<file path="src/rtl/mips_pkg.sv">
// Shared MIPS front-end definitions: data width, instruction size and loader states.
package mips_pkg;

   localparam int WORD_W          = 32;
   localparam int BYTES_PER_INSTR = 4;
   localparam int ADDR_SHIFT      = $clog2(BYTES_PER_INSTR);

   typedef enum logic [2:0] {
      IDLE,
      LOAD,
      SETTLE,
      RUN,
      ERROR
   } loader_state_t;

endpackage

</file>
<file path="src/rtl/sat_counter.sv">
// Width-parameterised up counter with synchronous clear that sticks at all-ones.
module sat_counter #(
   parameter int W = 16
) (
   input  logic         clk,
   input  logic         resetN,
   input  logic         clr,
   input  logic         en,
   output logic [W-1:0] count
);

   always_ff @(posedge clk) begin
      if (!resetN || clr) begin
         count <= '0;
      end else if (en && (count != '1)) begin
         count <= count + W'(1);
      end
   end

endmodule

</file>
<file path="src/rtl/program_loader.sv">
// Boot loader: streams PROG_LEN words into instruction memory, then releases the core.
// Optional XOR checksum gate on release: define PROGRAM_LOADER_CHECKSUM_EN.
module program_loader #(
   parameter int PROG_LEN = 2,
   parameter int WORD_W   = mips_pkg::WORD_W,
   parameter int CYC_W    = 16
) (
   input  logic              clk,
   input  logic              resetN,
   input  logic              start,
   input  logic              srcValid,
   input  logic [WORD_W-1:0] srcData,
   output logic              srcReady,
   input  logic [WORD_W-1:0] expectedSum,
   output logic [WORD_W-1:0] instrIn,
   output logic [WORD_W-1:0] instrAddr,
   output logic              instrWrite,
   output logic              instrRead,
   output logic              pcReset,
   output logic              pcWrite,
   output logic              initializing,
   output logic              done,
   output logic              error,
   output logic [CYC_W-1:0]  cycleNo
);

   import mips_pkg::*;

   localparam int                IDX_W    = $clog2(PROG_LEN + 1);
   localparam logic [IDX_W-1:0] LAST_IDX = IDX_W'(PROG_LEN - 1);

   loader_state_t    state;
   logic [IDX_W-1:0] wIdx;
   logic             accept;
   logic             sumOk;

   // Stream handshake: a word transfers on an edge where srcValid && srcReady.
   // srcReady is registered and only high in LOAD; srcData must hold while srcValid waits.
   assign accept = srcValid && srcReady;

`ifdef PROGRAM_LOADER_CHECKSUM_EN
   logic [WORD_W-1:0] runSum;

   always_ff @(posedge clk) begin
      if (!resetN) begin
         runSum <= '0;
      end else if ((state == IDLE) && start) begin
         runSum <= '0;
      end else if (accept) begin
         runSum <= runSum ^ srcData;
      end
   end

   assign sumOk = (runSum == expectedSum);
`else
   logic unusedSum;

   assign unusedSum = ^expectedSum;
   assign sumOk     = 1'b1;
`endif

   always_ff @(posedge clk) begin
      if (!resetN) begin
         state        <= IDLE;
         srcReady     <= 1'b0;
         instrWrite   <= 1'b0;
         instrRead    <= 1'b0;
         pcWrite      <= 1'b0;
         pcReset      <= 1'b1;
         initializing <= 1'b1;
         done         <= 1'b0;
         error        <= 1'b0;
         instrIn      <= '0;
         instrAddr    <= '0;
         wIdx         <= '0;
      end else begin
         instrWrite <= 1'b0;
         case (state)
            IDLE: begin
               if (start) begin
                  state    <= LOAD;
                  srcReady <= 1'b1;
                  wIdx     <= '0;
               end
            end
            LOAD: begin
               if (accept) begin
                  instrWrite <= 1'b1;
                  instrIn    <= srcData;
                  instrAddr  <= WORD_W'(wIdx) << ADDR_SHIFT;
                  wIdx       <= wIdx + IDX_W'(1);
                  // Last word: its write lands in SETTLE while ready drops.
                  if (wIdx == LAST_IDX) begin
                     state    <= SETTLE;
                     srcReady <= 1'b0;
                  end
               end
            end
            SETTLE: begin
               if (sumOk) begin
                  state        <= RUN;
                  pcReset      <= 1'b0;
                  pcWrite      <= 1'b1;
                  instrRead    <= 1'b1;
                  initializing <= 1'b0;
                  done         <= 1'b1;
               end else begin
                  state <= ERROR;
                  error <= 1'b1;
               end
            end
            RUN, ERROR: begin
            end
            default: state <= IDLE;
         endcase
      end
   end

   sat_counter #(
      .W(CYC_W)
   ) cycleCnt (
      .clk    (clk),
      .resetN (resetN),
      .clr    ((state == IDLE) && start),
      .en     (state == RUN),
      .count  (cycleNo)
   );

endmodule

</file>
<file path="config.mk">
export PLATFORM = asap7
export DESIGN_NAME = program_loader
export DESIGN_NICKNAME = d
export VERILOG_FILES = /design/src/rtl/mips_pkg.sv /design/src/rtl/sat_counter.sv /design/src/rtl/program_loader.sv
export SDC_FILE = /design/constraint.sdc
export NUM_CORES = 1
export LEC_CHECK = 0
export ABC_AREA = 0
export BUFFER_PORTS_ARGS = -buffer_cell BUFx2_ASAP7_75t_R
export CORE_UTILIZATION = 47
export CORNER = BC
export CTS_CLUSTER_DIAMETER = 40
export DETAILED_ROUTE_END_ITERATION = 6
export GPL_TIMING_DRIVEN = 0
export PLACE_DENSITY_LB_ADDON = 0.2
export RECOVER_POWER = 100
export SYNTH_ARGS = -nofsm -noshare
export SYNTH_HDL_FRONTEND = slang
export SYNTH_SLANG_ARGS = --single-unit
</file>
<file path="constraint.sdc">
# times in ps, capacitances in fF
create_clock -name clk -period 250 [get_ports clk]
set_input_delay 62.5 -clock clk [delete_from_list [all_inputs] [get_ports clk]]
set_output_delay 62.5 -clock clk [all_outputs]
set_load 1 [all_outputs]
</file>
==> results.md, run 1 <==
* Status: complete, no violations
* Synthesized area at ~39 um2
* DP HPWL at 601 um
* Initial Utilization at 48.2%
* GRT Overall Usage at around 8%
* DRT Pass-1 Iters at 2
* Finished Layout Cells at 520
* Post-CTS Hold Buffers at 0
* CP bufs+invs at 1
* Num CTS Buffers at 9
* Syn-to-layout area delta at 29.8%
* Yosys reg bits at 58
* Hold Vio Cnt, Final at 0
* Worst IR drop on VDD at between 4 and 5 mV
* Hold Startpoint: initializing$_SDFFE_PN1P_
* Vias/cell at about 5.5
* Post-Syn Instances at between 300 and 400
* Reg2reg path depth at 6
* Clock sink total at 58
* Distinct cells, synth at 32
* Drt initial violations at just over 80
* CP Max Fanout at 8
* I/O Buffers at about 90
* Pwr Total at 722 uW
* LEAKAGE at about 32 nW
* Slowest cell on crit path: OR4x1
* Grt ovf at 0
* WL final at between 700 and 800 um
* Tcrit/Tclk final at just under 90%
* Final setup viols at 0
* Largest net degree at the start of global routing at 11
* Average size of a mapped cell at 0.123 um2
* Worst endpoint required time at between 200 and 300 ps
* H-tree depth at 3
* Die area at roughly 120 um2
* Ys Warns at 1
* Worst Setup EP: cycleCnt.count[3]$_SDFFE_PP0P_
* Fraction of layout cells with a size suffix above 1 at approximately half
* Crit path launch type: flip-flop
* Die Height at 11.1 um
* Setup crit end kind: flip-flop
* Final Max Tran Viols at 0
* Worst setup startpoint: cycleCnt.count[0]$_SDFFE_PP0P_
* Reg-to-reg slack, setup at 30 ps
* Setup_tns at 0 ps
* CP peak stage delay at ~47 ps
* CTS Root Buffer Type: BUFx2
* Unrepaired setup endpoints after global routing: false
* ANT cells at 0
* Register area share after synthesis at 43.7%
* Dpl cells at between 500 and 600
* Drt drc at 0
* Max Freq at roughly 4600 MHz
* CTS Buffer Depth at 2
* Worst path cell trace: BUFx2 -> OR5x1 -> OR4x1 -> NAND2x2 -> OR3x2 -> AND3x2
* Worst reg2reg path startpoint: cycleCnt.count[0]$_SDFFE_PP0P_
* Clock transition at path regs at between 20 and 25 ps
* Worst-Margin Slew at around 46 ps
* R2r endpoint: cycleCnt.count[3]$_SDFFE_PP0P_
* Maxcap violations at 0
* Setup CP Type: flip-flop to flip-flop
* Clk_skew at between 2 and 3 ps
* Largest delay share family, worst path: simple AND/OR/NAND/NOR gates
* GPL Wtd Cong at 0.524
* Crit path DAT at approximately 260 ps
* Post-CTS sizing at 0
* Nets@finish at about 520
* Rel. slew slack at a little under nine tenths
* Core box area at ~80 um2
* Class of the worst hold path: flip-flop to flip-flop
* Crit path depth at 6
* Pwr per Cell Area at 14,400 mW/mm2
* First-pass GRT wire length at about 1.3 mm
* Final period demand of the worst path at around 220 ps
* Die X at roughly 11 um
* Worst-skew pair later-pin latency at between 40 and 50 ps
* ANT nets after route at 0
* I/O Pins at about 160
* Post-CTS setup buffers at 0
* CTS tree: built
* Via count at roughly 2,900
* Routed len/inst at between 1 and 1.5 um
* Vias in the first global route at between 2,000 and 3,000
* Rows at 33
## registers in the layout, summed over array words and instances, names as in the netlist
register / count
srcReady: 1
wIdx: 2
done: 1
instrIn: 32
state: 2
instrAddr: 2
initializing: 1
instrWrite: 1
cycleCnt.count: 16
## power breakdown
part	switching, mW	internal (mW)	leakage [nW]	total, mW
clock	0.124	0.152	1.29	0.276
combinational	0.0352	0.0434	21.1	0.0785
sequential	0.00627	0.361	9.49	0.367
## per-layer routing
layer,routed length [um],up-vias,part of all wire (%),GRT usage (%)
M2,274,1419,36,16.2
M5,63,0,8.3,4.16
M1,-,1213,-,-
M3,343,162,45,15.0
M6,0,0,0,0
M4,76,86,10,4.11
M7,0,-,0,0
## cell usage after synthesis (all sizes together)
master  count  area, um2
INV        62       2.71
DFFHQN     58       16.9
BUF        49       3.65
NAND2      38       3.38
OA211      37       4.32
AND2        9      0.787
AND3        7      0.627
OR3         7      0.685
OR4         7      0.758
OA21        6      0.612
XNOR2       6      0.977
OAI21       5      0.583
NOR2        4      0.350
OR2         4      0.379
AND5        3      0.350
AO21        3      0.262
AOI21       3      0.350
NOR3        2      0.321
AND4        1      0.117
AO32        1      0.117
AOI211      1      0.175
NAND3       1      0.160
OR5         1      0.117
TIELO       1     0.0437
## stage by stage
step                      hold slack, ps  setup WS [ps]  utilization [%]  cell area, um2
after detailed placement            35.2           36.0             60.6            48.7
after CTS                           34.8           40.2             62.7            50.4
after floorplan                     34.2           46.8                -            40.1
after global routing                32.7           24.8             62.6            50.3
final                               35.2           30.4             62.6            50.3
after global placement              35.1           37.9             60.6            48.7
## how the worst min path moves through the flow
stage          slack, ps  depth (start not counted)                         to
2_1_floorplan         34                          1  initializing$_SDFFE_PN1P_
3_3_place_gp          35                          1  initializing$_SDFFE_PN1P_
3_5_place_dp          35                          1  initializing$_SDFFE_PN1P_
4_1_cts               35                          2    instrIn[5]$_SDFFE_PN0P_
5_1_grt               33                          2    instrIn[2]$_SDFFE_PN0P_
6_report              35                          1  initializing$_SDFFE_PN1P_
## cells by family after synthesis
family	Yosys count	share of synthesized area [%]
compound gates	56	16.6
xor+xnor	6	2.52
buf+inv	111	16.4
flops	58	43.7
other cells	1	0.113
simple gates	84	20.7
## placed cells by master, fill, tap and decap left out, types with 5 or more instances in the layout
cell type | netlist | layout
BUFx2 | 48 | 153
INVx1 | 62 | 62
DFFHQNx1 | 58 | 58
NAND2x1 | 37 | 37
OA211x2 | 37 | 37
TIELOx1 | 1 | 31
AND2x2 | 9 | 9
AND3x1 | 6 | 6
OA21x2 | 6 | 6
OR4x1 | 4 | 5
XNOR2x2 | 5 | 5
OAI21x1 | 5 | 5
## layout make-up
type / count / area [um2]
Fill cell: 506 / 30.1
Multi-Input combinational cell: 146 / 15.4
Buffer: 49 / 3.57
Tap cell: 66 / 1.92
Tie cell: 31 / 1.36
Timing Repair Buffer: 92 / 6.71
Inverter: 62 / 2.71
Clock buffer: 16 / 1.69
Sequential cell: 58 / 16.9
Power figures use the tool's default switching activity.
==> run 2: changes to the inputs <==
==> constraint.sdc (replaced) <==
# times in ps, capacitances in fF
create_clock -name clk -period 250 [get_ports clk]
set_input_delay 25 -clock clk [delete_from_list [all_inputs] [get_ports clk]]
set_output_delay 25 -clock clk [all_outputs]
set_load 1 [all_outputs]
==> run 2 against run 1 <==
  * Register-to-register slack about the same
  * Hold slack worse by 31 ps
  * Global-route usage up 0.36 points
  * Utilization up 2.9 points
  * Sequential power about the same
  * First-iteration DRC count up 36%
  * Setup slack better by 0.85 ps
  * Critical endpoint unchanged
  * Largest power group unchanged
  * Highest routed layer unchanged
==> results.md, run 2 (same netlist as run 1, synthesis figures left out) <==
* Die Height at 11.1 um (unchanged)
* Grt ovf at 0 (unchanged)
* H-tree depth at 3 (unchanged)
* Final setup viols at 0 (unchanged)
* Design area at 52.6 um2 (+4.6%)
* Die X at 11.1 um (unchanged)
* Worst-Margin Slew at 44.6 ps (-1.57 ps)
* ANT nets after route at 0 (unchanged)
* Rel. slew slack at 86.1% (+0.49 points)
* Setup CP Type: flip-flop to flip-flop
* GRT Overall Usage at 8.34% (+0.36 points)
* Num CTS Buffers at 9 (unchanged)
* WL final at 793 um (+4.8%)
* Reg2reg path depth at 6 (unchanged)
* Drt drc at 0 (unchanged)
* Clk_skew at 2.80 ps (+0.142 ps)
* Final Max Tran Viols at 0 (unchanged)
* Hold Path Stages at 3 (+2)
* Hold Path Sink: state[1]$_SDFFE_PN0P_
* Clock transition at path regs at 21 ps (about the same)
* Routed len/inst at 1.44 um (-1.3%)
* Rows at 33 (unchanged)
* Hold Vio Cnt, Final at 0 (unchanged)
* Setup_tns at 0 ps (unchanged)
* Post-CTS sizing at 0 (unchanged)
* Drt initial violations at 113 (+36%)
* Worst reg2reg path startpoint: cycleCnt.count[0]$_SDFFE_PP0P_
* Fraction of layout cells with a size suffix above 1 at 53.1% (+3.3 points)
* Setup crit end kind: flip-flop
* Largest net degree at the start of global routing at 11 (unchanged)
* Crit path launch type: flip-flop
* DP HPWL at 601 um (unchanged)
* Worst IR drop on VDD at 4.07 mV (+0.32%)
* Nets@finish at 549 (+6.2%)
* Vias/cell at 5.50 (-0.69%)
* Biggest register: instrIn
* Die area at 123 um2 (unchanged)
* Worst-skew pair later-pin latency at 44 ps (about the same)
* Reg-to-reg slack, setup at 31 ps (about the same)
* Tcrit/Tclk final at 87.5% (-0.34 points)
* Final period demand of the worst path at 219 ps (-0.848 ps)
* R2r endpoint: cycleCnt.count[3]$_SDFFE_PP0P_
* Clock sink total at 58 (unchanged)
* ANT cells at 0 (unchanged)
* Status: complete, no violations
* Worst endpoint required time at 288 ps (about the same)
* Post-CTS setup buffers at 0 (unchanged)
* Core box area at 80.4 um2 (unchanged)
* I/O Pins at 156 (unchanged)
* Max FFs per register at 32 (unchanged)
* Pwr per Cell Area at 13,900 mW/mm2 (-2.9%)
* Top Registers: instrIn: 32 flops, cycleCnt.count: 16 flops
* LEAKAGE at 33.2 nW (+4.4%)
* DRT Pass-1 Iters at 3 (+1)
* Syn-to-layout area delta at 35.8%
* CTS Root Buffer Type: BUFx2
* First-pass GRT wire length at 1.35 mm (+5.7%)
* Most frequent cells in the layout: BUFx2 (185), INVx1 (62), DFFHQNx1 (58)
* Crit path DAT at 257 ps (about the same)
* Class of the worst hold path: input port to flip-flop
* CTS Buffer Depth at 2 (unchanged)
* Maxcap violations at 0 (unchanged)
* Vias in the first global route at 3,163 (+7.3%)
* I/O Buffers at 92 (unchanged)
* CP Max Fanout at 8 (unchanged)
* Instance area after placement at 48.7 um2 (unchanged)
* CTS tree: built
* Unrepaired setup endpoints after global routing: false
* GPL Wtd Cong at 0.524 (unchanged)
* Final Util at 65.5% (+2.9 points)
* Commonest non-fill, non-tap cell in the layout: BUFx2
* Via count at 3,036 (+5.4%)
* Hold Startpoint: resetN
* Max Freq at 4570 MHz (+0.39%)
* Initial Utilization at 48.2% (unchanged)
run 2: cell types whose count changed in the layout (fill, tap and decap cells not counted), sizes merged:
cell	previous run	this run
BUF	157	189
run 2: repair_timing:
item / in CTS / in global routing
setup endpoints to repair: 0 / 0
hold buffers: 32 / 0
hold endpoints to repair: 32 / 0
run 2: how the worst max path moves through the flow:
stage / startpoint / to
6_report: cycleCnt.count[0]$_SDFFE_PP0P_ / cycleCnt.count[3]$_SDFFE_PP0P_
5_1_grt: cycleCnt.count[0]$_SDFFE_PP0P_ / cycleCnt.count[3]$_SDFFE_PP0P_
4_1_cts: cycleCnt.count[2]$_SDFFE_PP0P_ / cycleCnt.count[3]$_SDFFE_PP0P_
3_5_place_dp: cycleCnt.count[3]$_SDFFE_PP0P_ / cycleCnt.count[3]$_SDFFE_PP0P_
3_3_place_gp: cycleCnt.count[3]$_SDFFE_PP0P_ / cycleCnt.count[3]$_SDFFE_PP0P_
2_1_floorplan: cycleCnt.count[0]$_SDFFE_PP0P_ / cycleCnt.count[3]$_SDFFE_PP0P_
run 2: final cells by class:
cell class	count	area [um2]
plain buffers	49	3.57
clock buffers	16	1.69
fillers	483	27.7
inverters	62	2.71
multi-input cells	146	15.4
flip-flops and latches	58	16.9
well taps	66	1.92
tie cells	31	1.36
repair buffers	124	9.04
run 2: power by group:
part | switching (mW) | internal [mW]
Clock | 0.124 | 0.152
Combinational | 0.0383 | 0.0517
Sequential | 0.00628 | 0.361
Total | 0.169 | 0.565
run 2: stage by stage:
step | power, mW | hold WS [ps] | setup slack [ps] | cells
CTS | 0.737 | 2.88 | 40.2 | 552
floorplan | 0.434 | 30.7 | 46.8 | 346
detailed placement | 0.459 | 35.2 | 36.0 | 504
global route | 0.754 | 2.12 | 24.8 | 552
finish | 0.734 | 3.76 | 31.3 | 552
global placement | 0.459 | 35.1 | 37.9 | 504
run 2: routing by layer:
metal  global-route usage [%]  up-vias  routed length, um
M2                       16.2     1502                271
M4                       4.30       84                 83
M5                       4.06        0                 62
M1                          -     1277                  -
M6                          0        0                  0
M7                          0        -                  0
M3                       16.4      173                374
run 2: critical path, stage by stage (launching register included):
cell      delay, ps
DFFHQNx1         36
BUFx2            23
OR5x1            40
OR4x1            47
NAND2x2          26
OR3x2            20
AND3x2           20
==> run 3: changes to the inputs <==
--- a/config.mk
+++ b/config.mk
@@ -7,7 +7,9 @@
 export LEC_CHECK = 0
 export ABC_AREA = 0
 export BUFFER_PORTS_ARGS = -buffer_cell BUFx2_ASAP7_75t_R
-export CORE_UTILIZATION = 47
+export CELL_PAD_IN_SITES_DETAIL_PLACEMENT = 1
+export CELL_PAD_IN_SITES_GLOBAL_PLACEMENT = 1
+export CORE_UTILIZATION = 34
 export CORNER = BC
 export CTS_CLUSTER_DIAMETER = 40
 export DETAILED_ROUTE_END_ITERATION = 6
==> constraint.sdc (replaced) <==
# times in ps, capacitances in fF
create_clock -name clk -period 250 [get_ports clk]
set_input_delay 25 -clock clk [delete_from_list [all_inputs] [get_ports clk]]
set_output_delay 25 -clock clk [all_outputs]
set_load 5 [all_outputs]
==> run 3 against run 2 <==
  * Clock power is 13% higher
  * Final cell count is 2.2% higher
  * Critical path depth stayed put
  * Hold slack better by 0.43 ps
  * Non-clock buffer count stayed put
  * Power is 8.8% higher
  * Routed wire length is 11% higher
  * Highest routed layer unchanged
==> results.md, run 3 (same netlist as run 1, synthesis figures left out) <==
* Worst reg2reg path startpoint: cycleCnt.count[0]$_SDFFE_PP0P_
* CP bufs+invs at 1 (unchanged)
* CP peak stage delay at 47 ps (about the same)
* ANT cells at 0 (unchanged)
* Hold Vio Cnt, Final at 0 (unchanged)
* Rel. slew slack at 85.7% (-0.35 points)
* Fin Hold WS at 4.18 ps (+0.425 ps)
* Routed len/inst at 1.56 um (+8.5%)
* Worst-skew pair later-pin latency at 45 ps (+2 ps)
* Worst IR drop on VDD at 4.59 mV (+13%)
* Commonest non-fill, non-tap cell in the layout: BUFx2
* I/O Buffers at 92 (unchanged)
* Crit path launch type: flip-flop
* Most frequent cells in the layout: BUFx2 (174), INVx1 (62), DFFHQNx1 (58)
* Status: complete, no violations
* GRT Overall Usage at 6.91% (-1.4 points)
* Worst-Margin Slew at 45.8 ps (+1.12 ps)
* Clock sink total at 58 (unchanged)
* Vias/cell at 5.46 (-0.81%)
* DP HPWL at 664 um (+10%)
* ANT nets after route at 0 (unchanged)
* Psw at 206 uW (+22%)
* CP Max Fanout at 8 (unchanged)
* Worst setup margin at 31.0 ps (-0.287 ps)
* Clock transition at path regs at 15 ps (-6 ps)
* Final period demand of the worst path at 219 ps (+0.287 ps)
* Drt drc at 0 (unchanged)
* Dpl cells at 516 (+2.4%)
* I/O Pins at 156 (unchanged)
* Vias in the first global route at 3,265 (+3.2%)
* Logic pwr share at 14.7% (+2.4 points)
* Die X at 12.7 um (+14%)
* Maxcap violations at 0 (unchanged)
* Unrepaired setup endpoints after global routing: false
* Initial Utilization at 34.6% (-14 points)
* Nets@finish at 549 (unchanged)
* Flop pwr share at 46.2% (-3.8 points)
* Die Height at 12.7 um (+14%)
* Setup_tns at 0 ps (unchanged)
* CTS tree: built
* Largest delay share family, worst path: simple AND/OR/NAND/NOR gates
* # fillers at 841 (+74%)
* H-tree depth at 3 (unchanged)
* Class of the worst hold path: input port to flip-flop
* Max FFs per register at 32 (unchanged)
* Fraction of layout cells with a size suffix above 1 at 53.1% (unchanged)
* CTS Root Buffer Type: BUFx4
* First-pass GRT wire length at 1.45 mm (+7.9%)
* Final setup viols at 0 (unchanged)
* Final Max Tran Viols at 0 (unchanged)
* Tcrit/Tclk final at 87.6% (+0.11 points)
* Core box area at 112 um2 (+39%)
* Via count at 3,077 (+1.4%)
* DRT Pass-1 Iters at 2 (-1)
* Setup crit end kind: flip-flop
* Setup CP Type: flip-flop to flip-flop
* Place WS at 36.1 ps (+0.0346 ps)
* Storage element area at 16.9 um2 (unchanged)
* Hold Path Sink: state[1]$_SDFFE_PN0P_
* LEAKAGE at 33.5 nW (+0.80%)
* Clk pwr share at 39.1% (+1.4 points)
* Pwr per Cell Area at 15,000 mW/mm2 (+7.6%)
* Syn-to-layout area delta at 37.3%
* Biggest register: instrIn
* Reg-to-reg slack, setup at 31 ps (about the same)
* Grt ovf at 0 (unchanged)
* Int Power at 592 uW (+4.8%)
* Clk_skew at 2.24 ps (-0.567 ps)
* Area occupied by multi-input gates at 15.4 um2 (unchanged)
* WL final at 879 um (+11%)
* Drt initial violations at 27 (-76%)
* Crit path DAT at 258 ps (about the same)
* CTS Buffer Depth at 2 (unchanged)
* Hold Startpoint: resetN
* Post-CTS sizing at 0 (unchanged)
* Worst endpoint required time at 289 ps (about the same)
* Slowest cell on crit path: OR4x1
* Num CTS Buffers at 9 (unchanged)
* Hold Path Stages at 3 (unchanged)
* R2r endpoint: cycleCnt.count[3]$_SDFFE_PP0P_
* Sw frac at 25.8% (+2.8 points)
* Finished Layout Cells at 564 (+2.2%)
* Largest net degree at the start of global routing at 11 (unchanged)
* GPL Wtd Cong at 0.503 (-4.0%)
* Worst path cell trace: BUFx2 -> OR5x1 -> OR4x1 -> NAND2x2 -> OR3x2 -> AND3x2
* Reg2reg path depth at 6 (unchanged)
* Rows at 39 (+18%)
* Die area at 161 um2 (+31%)
* Max Freq at 4570 MHz (-0.13%)
* Top Registers: instrIn: 32 flops, cycleCnt.count: 16 flops
==> run 3: cell types whose count changed in the layout (fill, tap and decap cells not counted) <==
cell    before  now
BUFx4f       1    0
BUFx2      185  174
INVx3        0    3
BUFx4        0    9
==> run 3: power by group through the flow <==
stage	Sequential, mW	Clock, mW	Combinational (mW)
finish	0.369	0.312	0.117
global route	0.369	0.328	0.124
CTS	0.369	0.318	0.118
global placement	0.381	0	0.106
floorplan	0.380	0	0.0799
detailed placement	0.381	0	0.106
==> run 3: how the worst max path moves through the flow <==
| stage | start | end | slack (ps) | cells past startpoint |
|---|---|---|---|---|
| detailed placement | cycleCnt.count[3]$_SDFFE_PP0P_ | cycleCnt.count[3]$_SDFFE_PP0P_ | 36 | 5 |
| floorplan | cycleCnt.count[0]$_SDFFE_PP0P_ | cycleCnt.count[3]$_SDFFE_PP0P_ | 47 | 6 |
| global placement | cycleCnt.count[3]$_SDFFE_PP0P_ | cycleCnt.count[3]$_SDFFE_PP0P_ | 37 | 5 |
| CTS | cycleCnt.count[3]$_SDFFE_PP0P_ | cycleCnt.count[3]$_SDFFE_PP0P_ | 41 | 5 |
| global route | cycleCnt.count[0]$_SDFFE_PP0P_ | cycleCnt.count[3]$_SDFFE_PP0P_ | 23 | 6 |
| finish | cycleCnt.count[0]$_SDFFE_PP0P_ | cycleCnt.count[3]$_SDFFE_PP0P_ | 31 | 6 |
==> run 3: worst min-delay path, delay by kind of cell <==
family,cells,cell delay (ps)
buffers and inverters,2,28
AO/OA/AOI/OAI,1,7
==> run 3: repair_timing <==
| item | 4_1_cts | 5_1_grt |
|---|---|---|
| hold buffers | 32 | 0 |
| endpoints found under the hold margin | 32 | 0 |
| setup buffers | 0 | 0 |
==> run 3: through the flow <==
stage | utilization (%) | power, mW | cell area [um2]
floorplan | - | 0.460 | 40.1
CTS | 47.6 | 0.804 | 53.3
global placement | 43.8 | 0.487 | 49.0
global route | 47.5 | 0.820 | 53.2
finish | 47.5 | 0.798 | 53.2
detailed placement | 43.8 | 0.487 | 49.0
==> run 3: layer usage <==
metal	wire, um	track usage [%]	vias to the layer above
M7	0	0	-
M6	0	0	0
M5	53	3.55	0
M4	62	2.70	90
M3	413	13.8	158
M2	349	13.9	1551
M1	-	-	1278
==> run 3: layout make-up <==
class	count	share of cell area, %
Sequential cell	58	31.8
Multi-Input combinational cell	146	29.0
Timing Repair Buffer	124	17.0
Buffer	49	6.72
Inverter	62	5.10
Tap cell	78	4.28
Clock buffer	13	3.18
Tie cell	31	2.55
Clock inverter	3	0.411
